**config.mk**
```make
export PLATFORM = ihp-sg13g2
export DESIGN_NAME = control_fsm
export DESIGN_NICKNAME = d
export VERILOG_FILES = /design/src/rtl/control_fsm_pkg.sv /design/src/rtl/ctrl_decode.sv /design/src/rtl/control_fsm.sv
export SDC_FILE = /design/constraint.sdc
export NUM_CORES = 1
export LEC_CHECK = 0
export BUFFER_PORTS_ARGS = -buffer_cell sg13g2_buf_2
export CAP_MARGIN = 20
export CORE_UTILIZATION = 35
export CTS_CLUSTER_SIZE = 7
export DETAILED_ROUTE_END_ITERATION = 10
export PLACE_DENSITY = 0.66
export SYNTH_ARGS = -nofsm -noshare
export SYNTH_HDL_FRONTEND = slang
export SYNTH_SLANG_ARGS = --single-unit
```
**constraint.sdc**
```tcl
create_clock -name clk -period 1.6 [get_ports clk]
set_input_delay 0.08 -clock clk [delete_from_list [all_inputs] [get_ports clk]]
set_output_delay 0.08 -clock clk [all_outputs]
set_load 0.02 [all_outputs]
```
**src/rtl/control_fsm_pkg.sv**
```systemverilog
// Shared encodings for the multi-cycle control FSM: states, opcode (inst[6:2]) values,
// datapath select encodings and the decoded control bundle.
package control_fsm_pkg;

    typedef enum logic [2:0] {
        ST_FETCH  = 3'd0,
        ST_DECODE = 3'd1,
        ST_EXEC   = 3'd2,
        ST_MEM    = 3'd3,
        ST_WB     = 3'd4,
        ST_MULDIV = 3'd5,
        ST_FAULT  = 3'd7
    } state_t;

    localparam logic [4:0] OPC_LOAD   = 5'b00000;
    localparam logic [4:0] OPC_OP_IMM = 5'b00100;
    localparam logic [4:0] OPC_AUIPC  = 5'b00101;
    localparam logic [4:0] OPC_STORE  = 5'b01000;
    localparam logic [4:0] OPC_OP     = 5'b01100;
    localparam logic [4:0] OPC_LUI    = 5'b01101;
    localparam logic [4:0] OPC_BRANCH = 5'b11000;
    localparam logic [4:0] OPC_JALR   = 5'b11001;
    localparam logic [4:0] OPC_JAL    = 5'b11011;

    localparam logic [1:0] JMP_NONE = 2'b00;
    localparam logic [1:0] JMP_JAL  = 2'b01;
    localparam logic [1:0] JMP_JALR = 2'b10;

    localparam logic [2:0] WB_ALU   = 3'b000;
    localparam logic [2:0] WB_MEM   = 3'b001;
    localparam logic [2:0] WB_AUIPC = 3'b010;
    localparam logic [2:0] WB_PC4   = 3'b011;
    localparam logic [2:0] WB_IMM   = 3'b111;

    localparam logic [1:0] ALU_ADD    = 2'b00;
    localparam logic [1:0] ALU_ITYPE  = 2'b01;
    localparam logic [1:0] ALU_RTYPE  = 2'b10;
    localparam logic [1:0] ALU_BRANCH = 2'b11;

    typedef struct packed {
        logic [1:0] jump_sel;
        logic       branch;
        logic       mem_rd;
        logic       mem_wr;
        logic       alu_src;
        logic       reg_we;
        logic [2:0] memto_reg;
        logic [1:0] alu_op;
        logic       muldiv;
        logic       illegal;
    } ctrl_t;

    function automatic logic is_wait_state(input state_t s);
        return (s == ST_FETCH) || (s == ST_MEM) || (s == ST_MULDIV);
    endfunction

endpackage

```
**src/rtl/ctrl_decode.sv**
```systemverilog
// Opcode-to-control mapping, purely combinational.
// Latency: 0 cycles; no backpressure (the FSM registers the result in DECODE).
module ctrl_decode
    import control_fsm_pkg::*;
(
    input  logic [4:0] opcode,
    input  logic       funct7_0,
    output ctrl_t      ctrl
);

    always_comb begin
        ctrl = '0;
        case (opcode)
            OPC_LOAD: begin
                ctrl.mem_rd    = 1'b1;
                ctrl.alu_src   = 1'b1;
                ctrl.reg_we    = 1'b1;
                ctrl.memto_reg = WB_MEM;
                ctrl.alu_op    = ALU_ADD;
            end
            OPC_STORE: begin
                ctrl.mem_wr  = 1'b1;
                ctrl.alu_src = 1'b1;
                ctrl.alu_op  = ALU_ADD;
            end
            OPC_BRANCH: begin
                ctrl.branch = 1'b1;
                ctrl.alu_op = ALU_BRANCH;
            end
            OPC_OP: begin
                ctrl.reg_we    = 1'b1;
                ctrl.memto_reg = WB_ALU;
                ctrl.alu_op    = ALU_RTYPE;
                ctrl.muldiv    = funct7_0;
            end
            OPC_OP_IMM: begin
                ctrl.reg_we  = 1'b1;
                ctrl.alu_src = 1'b1;
                ctrl.alu_op  = ALU_ITYPE;
            end
            OPC_AUIPC: begin
                ctrl.reg_we    = 1'b1;
                ctrl.alu_src   = 1'b1;
                ctrl.memto_reg = WB_AUIPC;
            end
            OPC_LUI: begin
                ctrl.reg_we    = 1'b1;
                ctrl.memto_reg = WB_IMM;
            end
            OPC_JAL: begin
                ctrl.reg_we    = 1'b1;
                ctrl.jump_sel  = JMP_JAL;
                ctrl.memto_reg = WB_PC4;
            end
            OPC_JALR: begin
                ctrl.reg_we    = 1'b1;
                ctrl.alu_src   = 1'b1;
                ctrl.jump_sel  = JMP_JALR;
                ctrl.memto_reg = WB_PC4;
            end
            default: ctrl.illegal = 1'b1;
        endcase
    end

endmodule

```
**src/rtl/control_fsm.sv**
```systemverilog
// Multi-cycle CPU control FSM (FETCH/DECODE/EXEC/MEM/WB) with memory wait timeout and sticky fault.
// Latency: 3-5 cycles per instruction with zero-wait memory; stalls on mem_ready (and muldiv_done).
// Optional MULDIV_EN macro adds a MULDIV wait state with muldiv_start/muldiv_done ports.
module control_fsm
    import control_fsm_pkg::*;
#(
    parameter int MEM_TIMEOUT  = 15,
    parameter int ILLEGAL_TRAP = 1
) (
    input  logic        clk,
    input  logic        rst_n,
    input  logic [31:0] inst,
    output logic        mem_req,
    input  logic        mem_ready,
    output logic        pc_write,
    output logic        ir_write,
    output logic [1:0]  jump_sel,
    output logic        branch,
    output logic        memRead,
    output logic        memWrite,
    output logic        ALUsrc,
    output logic        regWrite,
    output logic [2:0]  memtoReg,
    output logic [1:0]  ALUop,
    output logic [2:0]  state,
`ifdef MULDIV_EN
    input  logic        muldiv_done,
    output logic        muldiv_start,
`endif
    output logic        fault
);

    localparam logic [7:0] TIMEOUT = 8'(MEM_TIMEOUT);

    state_t     cur_state, next_state;
    ctrl_t      dec, ctrl_q;
    logic [7:0] wait_cnt;
    logic       fault_q;
    logic       wait_done;
    logic       timed_out;
    logic       md_bit;

`ifdef MULDIV_EN
    assign md_bit    = inst[25];
    assign wait_done = (cur_state == ST_MULDIV) ? muldiv_done : mem_ready;
    logic unused_inst;
    assign unused_inst = ^{inst[31:26], inst[24:7], inst[1:0]};
`else
    assign md_bit    = 1'b0;
    assign wait_done = mem_ready;
    logic unused_inst;
    assign unused_inst = ^{inst[31:7], inst[1:0], ctrl_q.muldiv};
`endif

    assign timed_out = !wait_done && (wait_cnt == TIMEOUT);

    ctrl_decode u_decode (
        .opcode   (inst[6:2]),
        .funct7_0 (md_bit),
        .ctrl     (dec)
    );

    always_ff @(posedge clk or negedge rst_n) begin
        if (!rst_n) cur_state <= ST_FETCH;
        else        cur_state <= next_state;
    end

    always_comb begin
        next_state = cur_state;
        case (cur_state)
            ST_FETCH: begin
                if (mem_ready)      next_state = ST_DECODE;
                else if (timed_out) next_state = ST_FAULT;
            end
            ST_DECODE: begin
                if (dec.illegal && (ILLEGAL_TRAP != 0)) next_state = ST_FAULT;
                else                                    next_state = ST_EXEC;
            end
            ST_EXEC: begin
                if (ctrl_q.mem_rd || ctrl_q.mem_wr)          next_state = ST_MEM;
                else if (ctrl_q.branch || ctrl_q.illegal)    next_state = ST_FETCH;
`ifdef MULDIV_EN
                else if (ctrl_q.muldiv)                      next_state = ST_MULDIV;
`endif
                else                                         next_state = ST_WB;
            end
            ST_MEM: begin
                if (mem_ready)      next_state = ctrl_q.mem_rd ? ST_WB : ST_FETCH;
                else if (timed_out) next_state = ST_FAULT;
            end
`ifdef MULDIV_EN
            ST_MULDIV: begin
                if (muldiv_done)    next_state = ST_WB;
                else if (timed_out) next_state = ST_FAULT;
            end
`endif
            ST_WB:    next_state = ST_FETCH;
            ST_FAULT: next_state = ST_FAULT;
            default:  next_state = ST_FAULT;
        endcase
    end

    // Controls are captured in DECODE and held until the instruction retires or faults.
    always_ff @(posedge clk or negedge rst_n) begin
        if (!rst_n) begin
            ctrl_q   <= '0;
            wait_cnt <= '0;
            fault_q  <= 1'b0;
        end else begin
            if (next_state == ST_FETCH || next_state == ST_FAULT) ctrl_q <= '0;
            else if (cur_state == ST_DECODE)                       ctrl_q <= dec;

            if (next_state != cur_state && is_wait_state(next_state)) wait_cnt <= '0;
            else if (is_wait_state(cur_state) && !wait_done && !timed_out)
                wait_cnt <= wait_cnt + 8'd1;

            if (next_state == ST_FAULT) fault_q <= 1'b1;
        end
    end

    // Gating with rst_n keeps every output low while reset is held, including the
    // state-decoded strobes that would otherwise reflect the reset FETCH state.
    always_comb begin
        mem_req  = 1'b0;
        ir_write = 1'b0;
        pc_write = 1'b0;
        regWrite = 1'b0;
        memRead  = 1'b0;
        memWrite = 1'b0;
        jump_sel = '0;
        branch   = 1'b0;
        ALUsrc   = 1'b0;
        memtoReg = '0;
        ALUop    = '0;
        state    = '0;
        fault    = 1'b0;
`ifdef MULDIV_EN
        muldiv_start = 1'b0;
`endif
        if (rst_n) begin
            state    = cur_state;
            fault    = fault_q;
            jump_sel = ctrl_q.jump_sel;
            branch   = ctrl_q.branch;
            ALUsrc   = ctrl_q.alu_src;
            memtoReg = ctrl_q.memto_reg;
            ALUop    = ctrl_q.alu_op;
            mem_req  = (cur_state == ST_FETCH) || (cur_state == ST_MEM);
            ir_write = (cur_state == ST_FETCH) && mem_ready;
            memRead  = (cur_state == ST_MEM) && ctrl_q.mem_rd;
            memWrite = (cur_state == ST_MEM) && ctrl_q.mem_wr;
            regWrite = (cur_state == ST_WB) && ctrl_q.reg_we;
            pc_write = ((cur_state == ST_FETCH) && mem_ready)
                     || ((cur_state == ST_EXEC) && ctrl_q.branch)
                     || ((cur_state == ST_WB) && (ctrl_q.jump_sel != JMP_NONE));
`ifdef MULDIV_EN
            // The counter is zero only in the first MULDIV cycle.
            muldiv_start = (cur_state == ST_MULDIV) && (wait_cnt == 8'd0);
`endif
        end
    end

endmodule

```
# Yosys cells after proc, flatten, opt, wreduce, memory -nomap -nowiden
# Cells that the tools add are included.
[op_classes]
addsub = 1
n_mul = 0
div = 0
magnitude_cmp = 0
eq_ne = 18
shift = 0
n_mux = 34
n_bitwise = 0
n_reduce_logical = 31
[ops]
columns = ["cell", "count"]
rows = [
  ["14-bit 2-to-1 mux", 2],
  ["3-bit 2-to-1 mux", 9],
  ["8-bit 2-to-1 mux", 2],
  ["5-bit by 4-bit equality test with 1-bit output, second input constant", 3],
  ["5-bit equality test, second input constant", 3],
  ["1-bit 2-to-1 mux", 15],
  ["3-bit one-hot mux with 5 select lines", 1],
  ["3-bit equality test, second input constant", 4],
  ["3-bit one-hot mux with 4 select lines", 1],
  ["5-bit by 3-bit equality test with 1-bit output, second input constant", 2],
  ["1-bit logical AND", 10],
  ["3-bit by 2-bit equality test with 1-bit output, second input constant", 3],
  ["1-bit logical OR", 9],
  ["9-bit OR reduction", 1],
  ["8-bit by 1-bit adder with 8-bit output, second input constant", 1],
  ["8-bit by 4-bit equality test with 1-bit output, second input constant", 1],
  ["7-bit OR reduction", 1],
  ["3-bit zero test", 2],
  ["2-bit one-hot mux with 3 select lines", 1],
  ["2-bit nonzero test", 3],
  ["5-bit zero test", 1],
  ["5-bit OR reduction", 1],
  ["2-bit 2-to-1 mux", 2],
  ["2-bit one-hot mux with 2 select lines", 1],
  ["other kinds (4)", 5],
]
[totals]
regBits = 25
latch_bits = 0
mem_bits_rw = 0
rom_bits = 0
in_bits = 35
mem_count = 0

# Logic depth before layout (Yosys ltp)
[depth]
depth_word = 10
ltp_mapped = 9
mapped_depth_nobuf = 6

# By module
# A second synthesis with hierarchy kept.
[hier_totals]
hier_cells = 214
hier_area_um2 = 3010.0
[modules_own_cells]
columns = ["module", "instances", "cells_per_inst", "area_per_inst_um2", "seq_area_each_um2"]
rows = [
  ["control_fsm", 1, 176, 2645.3, 1224.7],
  ["ctrl_decode", 1, 38, 364.7, 0.0],
]

# Worst setup path before layout
# No wires, ideal clock.
[synth_timing]
kind = "reg2reg"
startpoint = "register wait_cnt[1]"
endpoint = "register wait_cnt[0]"
arrival_time_ps = 1120
required_time_ps = 1462
path_slack_ps = 342
stages_incl_launch_ff = 8
n_path_buf = 1
synth_period_minus_slack_ps = 1258
path_cell_list = "dfrbpq_1 -> nand4_1 -> or3_2 -> and3_1 -> and2_1 -> and3_1 -> buf_4 -> a221oi_1"
[synth_between]
elab_chain_len = 10
word_cells_on_any_way = 17
classes_between = "4 x eq/ne; 5 x mux; 8 x reduce/logical"
[synth_rtl]
columns = ["item", "line", "text"]
rows = [
  ["start: declaration", "control_fsm.sv:37", "logic [7:0] wait_cnt;"],
  ["start signal: assignment", "control_fsm.sv:115", "wait_cnt <= wait_cnt + 8'd1;"],
  ["8-bit by 4-bit equality test with 1-bit output *", "control_fsm.sv:55", "assign timed_out = !wait_done && (wait_cnt == TIMEOUT);"],
  ["1-bit logical AND *", "control_fsm.sv:55", ""],
  ["3-bit 2-to-1 mux", "control_fsm.sv:73, control_fsm.sv:89", ""],
  ["3-bit 2-to-1 mux, on equally long branches", "control_fsm.sv:88, control_fsm.sv:72", ""],
  ["3-bit one-hot mux with 5 select lines", "control_fsm.sv:70", "case (cur_state)"],
  ["3-bit by 2-bit equality test with 1-bit output or 3-bit zero test (tied branches)", "control_fsm_pkg.sv:54", "return (s == ST_FETCH) || (s == ST_MEM) || (s == ST_MULDIV);"],
  ["1-bit logical OR (2 in a row)", "control_fsm_pkg.sv:54", ""],
  ["1-bit logical AND", "control_fsm.sv:113", "if (next_state != cur_state && is_wait_state(next_state)) wait_cnt <= '0;"],
  ["8-bit 2-to-1 mux or 2-bit nonzero test (tied branches)", "--", ""],
]
# Every way passes the cells marked *; elsewhere a longest branch is shown, timed or not.
# A chain may end at the register's enable or synchronous reset.

# Worst setup path after layout
[layout_timing]
startpoint = "register cur_state[1]"
endpoint = "output pc_write"
[layout_between]
elab_chain_len = 5
word_cells_on_any_way = 9
classes_between = "2 x eq/ne; 1 x mux; 6 x reduce/logical"
[layout_rtl]
columns = ["item", "line", "text"]
rows = [
  ["start: declaration", "control_fsm.sv:35", "state_t cur_state, next_state;"],
  ["start signal: assignment", "control_fsm.sv:65", "else cur_state <= next_state;"],
  ["3-bit by 2-bit equality test with 1-bit output or 3-bit zero test (tied branches)", "control_fsm.sv:154, control_fsm.sv:153", ""],
  ["1-bit logical AND, on equally long branches", "control_fsm.sv:154, control_fsm.sv:153", ""],
  ["1-bit logical OR", "control_fsm.sv:154", "|| ((cur_state == ST_EXEC) && ctrl_q.branch)"],
  ["1-bit logical OR *", "control_fsm.sv:155", "|| ((cur_state == ST_WB) && (ctrl_q.jump_sel != JMP_NONE));"],
  ["1-bit 2-to-1 mux *", "control_fsm.sv:140", "if (rst_n) begin"],
  ["end: declaration", "control_fsm.sv:15", "output logic pc_write,"],
]
# Marked as above.

==> impl_results.md <==
- Mux cell area share after synthesis: 0.586%
- DP HPWL: 4.33 mm
- Syn nets: 246
- Grt Metal4 use: 0%
- Max-fanout violation count: 0
- WS Path Type: reg2out
- First-pass GRT wire length: 9.30 mm
- Cts bufs inserted: 5
- Core Box Area: 8490 um^2
- Layout area overhead: 11.0%
- Tap cell count: 0
- IO buf count: 26
- CP most frequent cell: nand2b_1
- Root Driver: buf_4
- Slew Viols, Final: 0
- Post-route DRC: 0
- DR iter-0 viols: 78
- R2R setup slack: 0.14 ns
- Critical path cell sequence: buf_1, nand2b_1, nand2b_1, or3_2, nand3_1, and3_1, or2_1, buf_2
- Largest family of logic cells by synthesized area: simple AND/OR/NAND/NOR gates
- P per Cell Area: 335 nW/um^2
- Reg-to-Reg Start: wait_cnt[5]
- Static Leakage: 324 nW
- Total number of vias: 1600
- Primary FF master, synth: dfrbpq_1
- Rel. slew slack: 89.5%
- Post-synth cell types: 35
- Seq/Total Area, Yosys: 39.6%
- Status: finished, final reports clean
- CP peak stage delay: 0.24 ns
- Crit path required time: 1.52 ns
- Clock slew at reported path FFs: 0.05 ns
- Final setup vio count: 0
- DRT Pass-1 Iters: 5
- Fmax: 679 MHz
- Metal3 WL post-DR: 2.70 mm
- Vias per cell: 6.20
- CP Launch Type: flip-flop
- Most frequent cell after synthesis: dfrbpq_1
- I/O Pins: 54
- Metal4 routed WL: 92 um
- Drt total wl: 5.54 mm
- Compound-Gate Fraction of Synth Area: 14.6%
- # nets final: 292
- GR Layer Usage Metal3: 8.33%
- Gpl congestion: 0.453
- Setup Total Neg Slack: 0 ns
- Diodes inserted: 0
- Antenna viol nets, final: 0
- Grt total ovfl: 0
- Worst-Skew Late Latency: 0.20 ns
- Fillers: 559
- Max Cap Violations: 0
- Synth Instances: 211
- Mapped cell area: 3100 um^2
- Final min period: 1.47 ns
- Metal2 usage: 11.6%
- Die width: 129 um
- Top cell type's share of synthesized area: 39.6%
- Largest net degree at the start of global routing: 9
- Die Area: 16700 um^2
- Worst R2R Path Depth: 7
- Peak supply drop: 3.21 mV
- Grt peak-use layer: Metal2
- WL per Instance: 21.5 um
- DRT Metal2 WL: 2.75 mm
- Flops & latches, synth: 25
- R2r endpoint: ctrl_q[11]
- YS warnings: 1
- Vias in the first global route: 1630
- Max Root-Sink Buffers: 2
- CP Capture Type: output pin
- Clock tree sinks: 25
- Synth area leaders: dfrbpq_1, a21oi_1, and2_1
- Share of cells above drive strength 1: 16.7%
- Area leader, netlist: dfrbpq_1
- Initial antenna violation count: 0
- Final Hold Fails: 0
- Xor and xnor area share after synthesis: 3.75%
- Initial Util: 36.5%
- Layout Skew: 0.00715 ns
- CP max stage cell: or3_2
- Crit path max fanout: 7
- Final Cycle Share: 92.0%
- Pwr Total: 1.15 mW
- GRT Total Usage: 4.89%
- Actual slew at the worst max-slew pin: 0.264 ns
- CTS HTree Levels: 2
- Die Y: 129 um
- CTS tree: done
- Synth top cells by count: dfrbpq_1, a21oi_1, nor2_1
- Synthesized area per cell: 14.7 um^2
- Row count: 24
- Simple logic cell fraction of the synthesized area: 33.9%
- Hold slack: 0.0963 ns
- Worst EP arrival: 1.39 ns
- Worst Hold Class: in2async
==> final cells by class <==
cell class	count	area [um^2]	share of cell area [%]
Clock buffer	5	72.6	2.11
Clock inverter	3	16.3	0.475
Multi-Input combinational cell	165	1640	47.7
Timing Repair Buffer	54	448	13.0
Sequential cell	25	1230	35.7
Inverter	6	32.7	0.951
==> logic make-up (layout without fill, tap and decap cells) <==
| logic type | after synthesis | in the layout |
|---|---|---|
| compound gates | 45 | 45 |
| xor+xnor | 8 | 8 |
| buf+inv | 21 | 68 |
| flops | 25 | 25 |
| mux | 1 | 1 |
| simple gates | 111 | 111 |
==> state kept, by name (all words and copies together), names as in the netlist <==
name	count
ctrl_q	13
wait_cnt	8
cur_state	3
fault_q	1
==> critical path, delay by kind of cell, from the launching register on <==
| family | cells | cell delay (ns) |
|---|---|---|
| buffers and inverters | 2 | 0.22 |
| DFF | 1 | 0.23 |
| and+or+nand+nor | 6 | 0.75 |
==> timing repair <==
| item | in CTS | in global routing |
|---|---|---|
| gates resized for setup | 0 | 1 |
| endpoints found under the hold margin | 0 | 0 |
| endpoints found under the setup margin | 0 | 11 |
| hold buffers | 0 | 0 |
| setup buffers | 0 | 3 |
==> per-layer routing <==
layer / share of wire (%) / vias up
Metal1: - / 842
Metal2: 50 / 731
Metal3: 49 / 27
Metal4: 1.7 / 0
Metal5: 0 / -
==> where the power goes <==
part	total [mW]	internal [mW]	switching [mW]
Sequential	0.829	0.827	0.00116
Clock	0.263	0.121	0.142
Combinational	0.0595	0.0219	0.0375
==> stage by stage <==
stage          util, %  instance area [um^2]  setup WS (ns)  cells
3_5_place_dp      39.0                  3310          0.116    247
5_1_grt           40.4                  3430       -0.00104    258
6_report          40.4                  3430          0.128    258
4_1_cts           40.1                  3400          0.100    255
3_3_place_gp      39.0                  3310          0.119    247
2_1_floorplan        -                  3100          0.342    211
==> worst max path at each step <==
stage	startpoint	to	slack (ns)	cells past startpoint
6_report	cur_state[1]	pc_write	0.13	8
5_1_grt	wait_cnt[5]	ctrl_q[3]	-0.001	7
4_1_cts	wait_cnt[1]	ctrl_q[3]	0.10	7
3_5_place_dp	wait_cnt[1]	ctrl_q[3]	0.12	7
3_3_place_gp	wait_cnt[1]	ctrl_q[3]	0.12	7
2_1_floorplan	wait_cnt[1]	wait_cnt[0]	0.34	7
==> layout by cell type (no fill, tap or decap), types with 6 or more instances in the layout <==
cell type,instances
nand2_1,14
buf_4,6
nand2b_1,6
nand3_1,7
nor2_1,21
a22oi_1,6
and3_1,7
xor2_1,7
dfrbpq_1,24
o21ai_1,10
buf_1,26
a21oi_1,22
nor3_1,8
and2_1,19
buf_2,27
inv_1,9
Note: power is estimated with default switching activity, not from simulation.
